===== src/rtl/fifo_arb_pkg.sv =====
// Shared types and helpers for the fifo enqueue arbiter.
//   arb_state_e : grant lock state (only used when FIFO_ARB_BURST_EN is defined)
//   N_REQ_MAX   : largest supported requester count
//   BURST_CNT_W : width of the burst beat counter
//   wrap_inc    : modulo-n increment of a requester index
package fifo_arb_pkg;

    typedef enum logic {
        ARB_IDLE,
        ARB_LOCK
    } arb_state_e;

    localparam int unsigned N_REQ_MAX   = 16;
    localparam int unsigned BURST_CNT_W = 4;

    // Explicit compare instead of '%' so non-power-of-2 counts wrap correctly.
    function automatic logic [BURST_CNT_W-1:0] wrap_inc(input logic [BURST_CNT_W-1:0] ptr,
                                                        input int unsigned n);
        return (ptr == BURST_CNT_W'(n - 1)) ? '0 : ptr + 1'b1;
    endfunction

endpackage


===== src/rtl/fifo_enq_arbiter_if.sv =====
// Bundle between N_REQ producers, the arbiter and a shared fifo enqueue port.
//   req_valid/req_data/req_ready : per-requester handshake (requester i at slice i)
//   valid_enq/data_enq/ready_enq : fifo enqueue handshake
//   grant_id                     : index of the current grant, 0 when nothing is valid
// Modports: master = arbiter side, slave = producers + fifo side.
interface fifo_enq_arbiter_if #(
    parameter int unsigned N_REQ      = 4,
    parameter int unsigned DATA_WIDTH = 32
);
    localparam int unsigned ID_WIDTH = $clog2(N_REQ);

    logic [N_REQ-1:0]            req_valid;
    logic [N_REQ*DATA_WIDTH-1:0] req_data;
    logic [N_REQ-1:0]            req_ready;
    logic                        valid_enq;
    logic [DATA_WIDTH-1:0]       data_enq;
    logic                        ready_enq;
    logic [ID_WIDTH-1:0]         grant_id;

    modport master (
        input  req_valid, req_data, ready_enq,
        output req_ready, valid_enq, data_enq, grant_id
    );

    modport slave (
        output req_valid, req_data, ready_enq,
        input  req_ready, valid_enq, data_enq, grant_id
    );
endinterface


===== src/rtl/rr_prio_enc.sv =====
// Rotating priority encoder: first set bit of req searching start, start+1, ...
// wrapping N-1 -> 0.
//   req     : request vector
//   start   : highest-priority index this cycle
//   gnt_oh  : one-hot grant (zero when no request)
//   gnt_idx : grant index (zero when no request)
//   any     : at least one request present
module rr_prio_enc #(
    parameter int unsigned N = 4
) (
    input  logic [N-1:0]         req,
    input  logic [$clog2(N)-1:0] start,
    output logic [N-1:0]         gnt_oh,
    output logic [$clog2(N)-1:0] gnt_idx,
    output logic                 any
);
    localparam int unsigned IW = $clog2(N);

    int unsigned   idx;
    logic [IW-1:0] idx_w;

    always_comb begin
        gnt_oh  = '0;
        gnt_idx = '0;
        any     = 1'b0;
        idx     = 0;
        idx_w   = '0;
        for (int unsigned off = 0; off < N; off++) begin
            idx = 32'(start) + off;
            if (idx >= N) begin
                idx = idx - N;
            end
            idx_w = IW'(idx);
            if (!any && req[idx_w]) begin
                any            = 1'b1;
                gnt_oh[idx_w]  = 1'b1;
                gnt_idx        = idx_w;
            end
        end
    end
endmodule


===== src/rtl/fifo_enq_arbiter.sv =====
// Round-robin arbiter sharing one fifo enqueue port among N_REQ requesters.
// Grant is combinational; the only state is the round-robin pointer, plus the
// lock state, owner and beat counter when FIFO_ARB_BURST_EN is defined (an owner
// then keeps the grant for up to MAX_BURST beats while it stays valid).
//   clk    : clock, rising edge
//   rst_sH : synchronous active-high reset; forces all outputs to zero while high
//   bus    : fifo_enq_arbiter_if master modport (requester + fifo handshakes)
module fifo_enq_arbiter #(
    parameter int unsigned DATA_WIDTH = 32,
    parameter int unsigned N_REQ      = 4,
    parameter int unsigned MAX_BURST  = 4
) (
    input  logic                clk,
    input  logic                rst_sH,
    fifo_enq_arbiter_if.master  bus
);
    import fifo_arb_pkg::*;

    localparam int unsigned ID_WIDTH = $clog2(N_REQ);

    if (N_REQ < 2 || N_REQ > N_REQ_MAX || MAX_BURST < 1 || MAX_BURST > 15) begin : g_bad_param
        $error("fifo_enq_arbiter: N_REQ or MAX_BURST out of range");
    end

    function automatic logic [ID_WIDTH-1:0] inc_ptr(input logic [ID_WIDTH-1:0] p);
        return ID_WIDTH'(wrap_inc(BURST_CNT_W'(p), N_REQ));
    endfunction

    logic [ID_WIDTH-1:0]   rr_ptr_q, rr_ptr_d;
    logic [ID_WIDTH-1:0]   start_ptr;
    logic [ID_WIDTH-1:0]   gnt_idx;
    logic [N_REQ-1:0]      gnt_oh;
    logic                  any;
    logic                  xfer;
    logic [DATA_WIDTH-1:0] data_mux;

    assign xfer = any & bus.ready_enq;

`ifdef FIFO_ARB_BURST_EN
    arb_state_e             state_q, state_d;
    logic [ID_WIDTH-1:0]    owner_q, owner_d;
    logic [BURST_CNT_W-1:0] cnt_q, cnt_d;
    logic                   owner_hold;

    assign owner_hold = (state_q == ARB_LOCK) && bus.req_valid[owner_q];

    // Starting the search at the owner forces the grant to it; once it drops,
    // searching from owner+1 gives the same-cycle round-robin fallback.
    always_comb begin
        start_ptr = rr_ptr_q;
        if (state_q == ARB_LOCK) begin
            start_ptr = owner_hold ? owner_q : inc_ptr(owner_q);
        end
    end
`else
    assign start_ptr = rr_ptr_q;
`endif

    rr_prio_enc #(.N(N_REQ)) u_enc (
        .req     (bus.req_valid),
        .start   (start_ptr),
        .gnt_oh  (gnt_oh),
        .gnt_idx (gnt_idx),
        .any     (any)
    );

    always_comb begin
        data_mux = '0;
        for (int unsigned i = 0; i < N_REQ; i++) begin
            data_mux = data_mux | ({DATA_WIDTH{gnt_oh[i]}} & bus.req_data[i*DATA_WIDTH +: DATA_WIDTH]);
        end
        if (rst_sH) begin
            bus.valid_enq = 1'b0;
            bus.req_ready = '0;
            bus.grant_id  = '0;
            bus.data_enq  = '0;
        end else begin
            bus.valid_enq = any;
            bus.req_ready = gnt_oh & {N_REQ{bus.ready_enq}};
            bus.grant_id  = gnt_idx;
            bus.data_enq  = data_mux;
        end
    end

`ifdef FIFO_ARB_BURST_EN
    always_comb begin
        rr_ptr_d = rr_ptr_q;
        state_d  = state_q;
        owner_d  = owner_q;
        cnt_d    = cnt_q;
        case (state_q)
            ARB_IDLE: begin
                if (xfer) begin
                    if (MAX_BURST > 1) begin
                        state_d = ARB_LOCK;
                        owner_d = gnt_idx;
                        cnt_d   = BURST_CNT_W'(1);
                    end else begin
                        rr_ptr_d = inc_ptr(gnt_idx);
                    end
                end
            end
            ARB_LOCK: begin
                if (!owner_hold) begin
                    // Owner left: a fallback beat this cycle moves the pointer past it.
                    state_d  = ARB_IDLE;
                    cnt_d    = '0;
                    rr_ptr_d = xfer ? inc_ptr(gnt_idx) : inc_ptr(owner_q);
                end else if (xfer) begin
                    if (cnt_q + 1'b1 == BURST_CNT_W'(MAX_BURST)) begin
                        state_d  = ARB_IDLE;
                        cnt_d    = '0;
                        rr_ptr_d = inc_ptr(owner_q);
                    end else begin
                        cnt_d = cnt_q + 1'b1;
                    end
                end
            end
            default: state_d = ARB_IDLE;
        endcase
    end

    always_ff @(posedge clk) begin
        if (rst_sH) begin
            rr_ptr_q <= '0;
            state_q  <= ARB_IDLE;
            owner_q  <= '0;
            cnt_q    <= '0;
        end else begin
            rr_ptr_q <= rr_ptr_d;
            state_q  <= state_d;
            owner_q  <= owner_d;
            cnt_q    <= cnt_d;
        end
    end
`else
    always_comb begin
        rr_ptr_d = rr_ptr_q;
        if (xfer) begin
            rr_ptr_d = inc_ptr(gnt_idx);
        end
    end

    always_ff @(posedge clk) begin
        if (rst_sH) begin
            rr_ptr_q <= '0;
        end else begin
            rr_ptr_q <= rr_ptr_d;
        end
    end
`endif
endmodule


===== src/flat_wrapper.sv =====
// flat-port wrapper written by rule: the top's interface ports become plain ports
module fifo_enq_arbiter_flat import fifo_arb_pkg::*;
#(
    parameter int unsigned DATA_WIDTH = 32,
    parameter int unsigned N_REQ      = 4,
    parameter int unsigned MAX_BURST  = 4
)
  (clk, rst_sH, bus_req_valid, bus_req_data, bus_ready_enq, bus_req_ready, bus_valid_enq, bus_data_enq, bus_grant_id);
  fifo_enq_arbiter_if #(.N_REQ(N_REQ), .DATA_WIDTH(DATA_WIDTH)) bus_i ();
  input  logic clk;
  input  logic rst_sH;
  input wire logic [$bits(bus_i.req_valid)-1:0] bus_req_valid;
  input wire logic [$bits(bus_i.req_data)-1:0] bus_req_data;
  input wire logic [$bits(bus_i.ready_enq)-1:0] bus_ready_enq;
  output wire logic [$bits(bus_i.req_ready)-1:0] bus_req_ready;
  output wire logic [$bits(bus_i.valid_enq)-1:0] bus_valid_enq;
  output wire logic [$bits(bus_i.data_enq)-1:0] bus_data_enq;
  output wire logic [$bits(bus_i.grant_id)-1:0] bus_grant_id;
  assign bus_i.req_valid = bus_req_valid;
  assign bus_i.req_data = bus_req_data;
  assign bus_i.ready_enq = bus_ready_enq;
  assign bus_req_ready = bus_i.req_ready;
  assign bus_valid_enq = bus_i.valid_enq;
  assign bus_data_enq = bus_i.data_enq;
  assign bus_grant_id = bus_i.grant_id;
  fifo_enq_arbiter #(.DATA_WIDTH(DATA_WIDTH), .N_REQ(N_REQ), .MAX_BURST(MAX_BURST)) u_core (.clk(clk), .rst_sH(rst_sH), .bus(bus_i));
endmodule

===== config.mk =====
export PLATFORM = asap7
export DESIGN_NAME = fifo_enq_arbiter_flat
export DESIGN_NICKNAME = d
export VERILOG_FILES = /design/src/rtl/fifo_arb_pkg.sv /design/src/rtl/fifo_enq_arbiter_if.sv /design/src/rtl/rr_prio_enc.sv /design/src/rtl/fifo_enq_arbiter.sv /design/src/flat_wrapper.sv
export SDC_FILE = /design/constraint.sdc
export NUM_CORES = 1
export LEC_CHECK = 0
export BUFFER_PORTS_ARGS = -buffer_cell BUFx2_ASAP7_75t_R
export CAP_MARGIN = 20
export CORE_UTILIZATION = 31
export CORNER = BC
export DETAILED_ROUTE_END_ITERATION = 7
export PLACE_DENSITY = 0.79
export SYNTH_ARGS = -nofsm -noshare
export SYNTH_HDL_FRONTEND = slang
export SYNTH_SLANG_ARGS = --single-unit
export TNS_END_PERCENT = 10

===== constraint.sdc =====
# times in ps, capacitances in fF
create_clock -name clk -period 180 [get_ports clk]
set_clock_uncertainty 10 [all_clocks]
set_input_delay 9 -clock clk [delete_from_list [all_inputs] [get_ports clk]]
set_output_delay 9 -clock clk [all_outputs]
set_load 2 [all_outputs]

==> results of run 1 <==
==> report_power, final <==
part | leakage [nW] | total [mW] | switching (mW) | internal, mW
logic | 18.4 | 0.289 | 0.114 | 0.175
registers | 0.360 | 0.0214 | 0.00223 | 0.0192
clock network | 0.174 | 0.0399 | 0.0110 | 0.0289
total | 18.9 | 0.351 | 0.127 | 0.224
==> Yosys cell counts <==
cell type	n	share of area, %
AND2x2	5	2.6
AND3x1	4	2.0
AND3x2	1	0.60
AND4x1	2	1.2
AND4x2	1	0.68
AO21x1	7	3.6
AO222x2	32	33
AO22x1	34	26
AOI211x1	1	1.0
AOI221x1	2	2.4
BUFx2	6	2.6
BUFx3	9	4.6
BUFx6f	3	2.6
DFFHQNx1	2	3.4
INVx1	7	1.8
INVx4	1	0.51
NAND2x1	3	1.5
NOR2x1	3	1.5
NOR2x2	2	1.7
OA21x2	6	3.6
OAI21x1	2	1.4
OR2x2	1	0.51
OR3x1	2	1.0
OR4x1	1	0.60
==> stage by stage <==
step	cells	hold WS (ps)
CTS	373	0.252
floorplan	137	-5.74
finish	373	0.923
detailed placement	367	14.3
global placement	367	14.1
global route	373	0.801
==> repair_timing <==
item	in CTS	in global routing
setup endpoints to repair	37	38
hold buffers	1	0
pin swaps	4	1
setup buffers	1	0
gates resized for setup	25	0
hold endpoints to repair	2	0
==> final cells by class <==
type	instances	area (um2)	share of cell area, %
inverters	8	0.394	1.21
flip-flops and latches	2	0.598	1.84
multi-input cells	109	14.5	44.5
repair buffers	196	15.2	46.7
clock buffers	4	0.292	0.896
well taps	54	1.57	4.84
==> cell families after synthesis <==
family                 Yosys count  synth area share, %
AOI/OAI and AO/OA               84                 70.6
buffers and inverters           26                 12.0
and+or+nand+nor                 25                 14.0
DFF                              2                 3.40
==> path summary, 6_finish.rpt <==
kind,startpoint,endpoint,cells after the start
worst max-delay path,u_core.rr_ptr_q[1],bus_data_enq[30],7
worst min-delay path,rst_sH,u_core.rr_ptr_q[0],3
worst max register to register,u_core.rr_ptr_q[1],u_core.rr_ptr_q[1],6
worst min register to register,u_core.rr_ptr_q[0],u_core.rr_ptr_q[0],2
==> placed cells by master (no fill, tap or decap), drive strengths merged <==
master / count
AO22: 34
AND4: 3
OR4: 1
AOI211: 1
AND3: 5
AND2: 5
NAND2: 3
INV: 8
DFFHQN: 2
AO21: 7
OR2: 1
OR3: 2
BUF: 200
AO222: 32
OA21: 6
OAI21: 2
AOI221: 2
NOR2: 5
==> per-layer routing <==
metal,global-route usage [%],vias up,routed length [um]
M4,4.07,100,117
M7,0,-,0
M2,20.7,1256,247
M3,18.7,259,330
M1,-,982,-
M5,7.44,0,94
M6,0,0,0
==> critical path: cells and delay by family, from the launching register on <==
family | cells | cell delay (ps)
compound gates | 4 | 83
flops | 1 | 52
buf+inv | 3 | 50
==> run metrics, run 1 <==
RePlAce Congestion 0.614; power consumption 0.351 mW; via/cell ratio 6.96; Arr. time, crit path 217 ps; Hold Fails Final Rpt 0; Warnings, synthesis 1; htree depth 1; max cap viols 0; Critical Path, Cell by Cell INVx4 > AO21x1 > AOI221x1 > BUFx6f > AO22x1 > AO222x2 > BUFx2; slew margin rel. 84.5%; ANT cells 0; Critical Path Max Stage Delay 52 ps; Hold Path Class in -> reg; final critical-path required period 236 ps; violated checks negative setup slack; total track usage 10.3%; fmax 4240 MHz; kind of critical path reg -> out; vias in the first global route 2525; CP Capture Type output pin; Root Buffer Master BUFx2; Critical Path RT 161 ps; final core occ 60.4%; Seq/Total Area, Yosys 3.40%; Setup TNS -1715 ps; Clk Latency, worst-skew pair 25 ps; die area 89.0 um2; IO buf count 173; Detailed Routing Iterations Pass 1 4; Initial Utilization 31.8%; Tcrit/Tclk final 131%; # DRC 0; DRT iter0 DRCs 39; Worst R2R Setup Slack 15 ps; worst setup slack after layout -55.8 ps; Crit Path Max Fanout 25; post-synthesis cell type count 24; slowest CP cell DFFHQNx2; CTS sink count 2; CTS max path bufs 2; Die Height 9.43 um; pre-CTS setup slack -26.2 ps; Core ar. 53.9 um2; biggest regs u_core.rr_ptr_q: 2 flops; final slew viol count 0; register with the most flip-flops u_core.rr_ptr_q; routed wire length 790 um; setup violators final 37; CTS buffer count 3; Die X 9.43 um; PD cells 10800 mW/mm2; CTS tree built; Seq cells post-synth 2; post-DP HPWL 676 um; post-synthesis cell count 137; Rows 27; DR WL/cell 2.12 um; cell area after synthesis 17.1 um2; Layout Nets 455; design area 32.6 um2; Slew @ Worst Pin 49.7 ps; ANT nets after route 0; Syn-to-layout area delta 90.0%; GR Overflow Total 0; placed inst area 31.7 um2; Syn Nets 272; outcome finished with violations; first-pass GRT wire length 1.18 mm; RSZ-0062 raised after global routing true; share of layout cells above drive strength 1 78.4%; Avg Cell Area, Syn 0.125 um2; I/O pin count 174; max reg flops 2; Worst VDD drop 1.68 mV; largest net degree at the start of global routing 26; Via Count 2597; P_leak 18.9 nW; Worst setup SP type register; Filler cells 311; clock-pin slew on the worst setup and hold paths 7 ps
No activity file was read; power rests on OpenSTA's default activity.
==> run 2, diff against run 1 <==
--- a/config.mk
+++ b/config.mk
@@ -12,2 +12,3 @@
 export DETAILED_ROUTE_END_ITERATION = 7
+export HOLD_SLACK_MARGIN = 5.0
 export PLACE_DENSITY = 0.79
==> constraint.sdc (replaced) <==
# times in ps, capacitances in fF
create_clock -name clk -period 180 [get_ports clk]
set_clock_uncertainty 10 [all_clocks]
set_input_delay 36 -clock clk [delete_from_list [all_inputs] [get_ports clk]]
set_output_delay 36 -clock clk [all_outputs]
set_load 2 [all_outputs]
==> run metrics, run 2 (same netlist as run 1, synthesis figures left out) <==
outcome finished with violations (unchanged); violated checks negative setup slack (unchanged); CP delay by family, top compound AO/OA/AOI/OAI gates (unchanged); Filler cells 302 (was 311); Critical Path Max Stage Delay 52 ps (about the same); Comb pwr share 82.8% (was 82.5%); CTS buffer count 3 (unchanged); Tcrit/Tclk final 146% (was 131%); largest net degree at the start of global routing 26 (unchanged); Root Buffer Master BUFx2 (unchanged); clock group share of total power 11.3% (was 11.4%); Layout Nets 461 (was 455); commonest non-fill, non-tap cells in the layout 149 x BUFx2, 49 x BUFx3, 33 x AO22x1 (was 153 x BUFx2, 43 x BUFx3, 34 x AO22x1); die area 89.0 um2 (unchanged); Cell Count Post-Placement 372 (was 367); post-DP HPWL 677 um (was 676 um); max reg flops 2 (unchanged); ANT nets after route 0 (unchanged); CTS tree built (unchanged); worst r2r dst u_core.rr_ptr_q[1] (unchanged); Int Power 0.232 mW (was 0.224 mW); Syn-to-layout area delta 94.7% (was 90.0%); biggest regs u_core.rr_ptr_q: 2 flops (unchanged); total track usage 10.5% (was 10.3%); worst r2r path cells 7 (was 6); Via Count 2632 (was 2597); RePlAce Congestion 0.590 (was 0.614); # DRC 0 (unchanged); Reg2Reg Launch Point u_core.rr_ptr_q[1] (unchanged); slowest CP cell DFFHQNx2 (unchanged); register with the most flip-flops u_core.rr_ptr_q (unchanged); clock-pin slew on the worst setup and hold paths 7 ps (about the same); Die X 9.43 um (unchanged); fmax 3800 MHz (was 4240 MHz); sw frac 36.1% (was 36.3%); Rows 27 (unchanged); Slew @ Worst Pin 39.9 ps (was 49.7 ps); GR Overflow Total 0 (unchanged); Detailed Routing Iterations Pass 1 4 (unchanged); commonest non-fill, non-tap cell in the layout BUFx2 (unchanged); P_leak 19.8 nW (was 18.9 nW); area of the multi-input gates 14.5 um2 (about the same); via/cell ratio 6.94 (was 6.96); CTS max path bufs 2 (unchanged); DR WL/cell 2.12 um (about the same); setup violators final 39 (was 37); CTS sink count 2 (unchanged); DRT iter0 DRCs 52 (was 39); hold path startpoint rst_sH (unchanged); routed wire length 804 um (was 790 um); final critical-path required period 263 ps (was 236 ps); slew margin rel. 87.5% (was 84.5%); Hold Crit Endpoint u_core.rr_ptr_q[0] (unchanged); CP startpoint u_core.rr_ptr_q[1] (unchanged); Hold Crit Depth 2 (was 3); I/O pin count 174 (unchanged); final slew viol count 0 (unchanged); WP buf/inv 3 (unchanged); PD cells 10900 mW/mm2 (was 10800 mW/mm2); Hold Path Class in -> reg (unchanged); ANT cells 0 (unchanged); CP Capture Type output pin (unchanged); sequential share of power 5.9% (was 6.1%); Worst setup SP type register (unchanged); worst setup slack after layout -82.9 ps (was -55.8 ps); share of layout cells above drive strength 1 79.1% (was 78.4%); power consumption 0.362 mW (was 0.351 mW); first-pass GRT wire length 1.20 mm (was 1.18 mm); Arr. time, crit path 217 ps (about the same); Worst VDD drop 2.01 mV (was 1.68 mV); htree depth 1 (unchanged); switching pwr 0.131 mW (was 0.127 mW); Crit Path Max Fanout 20 (was 25); Reg area 0.598 um2 (unchanged); Critical Path, Cell by Cell INVx4 > AO21x1 > AOI221x1 > BUFx6f > AO22x1 > AO222x2 > BUFx3 (was INVx4 > AO21x1 > AOI221x1 > BUFx6f > AO22x1 > AO222x2 > BUFx2); Hold Fails Final Rpt 0 (unchanged); Finished Layout Cells 379 (was 373); Worst R2R Setup Slack -3 ps (was 15 ps); Clk Latency, worst-skew pair 26 ps (was 25 ps); vias in the first global route 2610 (was 2525); Critical Path RT 134 ps (was 161 ps); IO buf count 173 (unchanged); kind of critical path reg -> out (unchanged); Core ar. 53.9 um2 (unchanged); Initial Utilization 31.8% (unchanged); Die Height 9.43 um (unchanged); max cap viols 0 (unchanged); Hold-fix buffers, CTS 0 (was 1); RSZ-0062 raised after global routing true (unchanged)
run 2: worst max-delay path by stage:
stage,to,cells past startpoint
finish,bus_data_enq[10],7
floorplan,bus_data_enq[22],6
detailed placement,bus_data_enq[31],7
CTS,bus_data_enq[0],7
global route,bus_data_enq[0],7
global placement,bus_data_enq[3],8
run 2: timing repair:
action                                  in CTS  in global routing
endpoints found under the setup margin      38                 40
gates cloned                                 0                  0
pin swaps                                    5                  2
setup buffers                                3                  0
gates resized for setup                     29                  1
run 2: cell type report:
cell class,instances,area share (%)
flip-flops and latches,2,1.79
clock buffers,4,0.874
well taps,54,4.72
inverters,8,1.18
repair buffers,202,47.9
multi-input cells,109,43.5
run 2: power groups by stage:
stage	Sequential [mW]	Clock [mW]	Combinational, mW
floorplan	0.0217	0	0.155
global placement	0.0218	0	0.283
detailed placement	0.0219	0	0.284
CTS	0.0213	0.0408	0.300
global route	0.0214	0.0432	0.310
finish	0.0214	0.0410	0.300
run 2: stage by stage:
stage	setup TNS, ps	setup WS (ps)	cell area (um2)	util, %	hold slack, ps
final	-2849	-82.9	33.4	61.9	13.5
after global routing	-3068	-88.6	33.4	61.9	13.2
after CTS	-2756	-80.7	33.3	61.8	13.7
after detailed placement	-1875	-56.6	32.4	60.0	39.5
after global placement	-1812	-54.5	32.4	60.0	38.9
after floorplan	-1371	-44.1	17.1	-	21.3
run 2: layer usage:
layer / global-route usage (%) / vias to the layer above / wire [um]
M7: 0 / - / 0
M6: 0 / 0 / 0
M5: 6.72 / 0 / 86
M4: 4.67 / 103 / 110
M3: 19.5 / 252 / 342
M2: 20.9 / 1283 / 265
M1: - / 994 / -
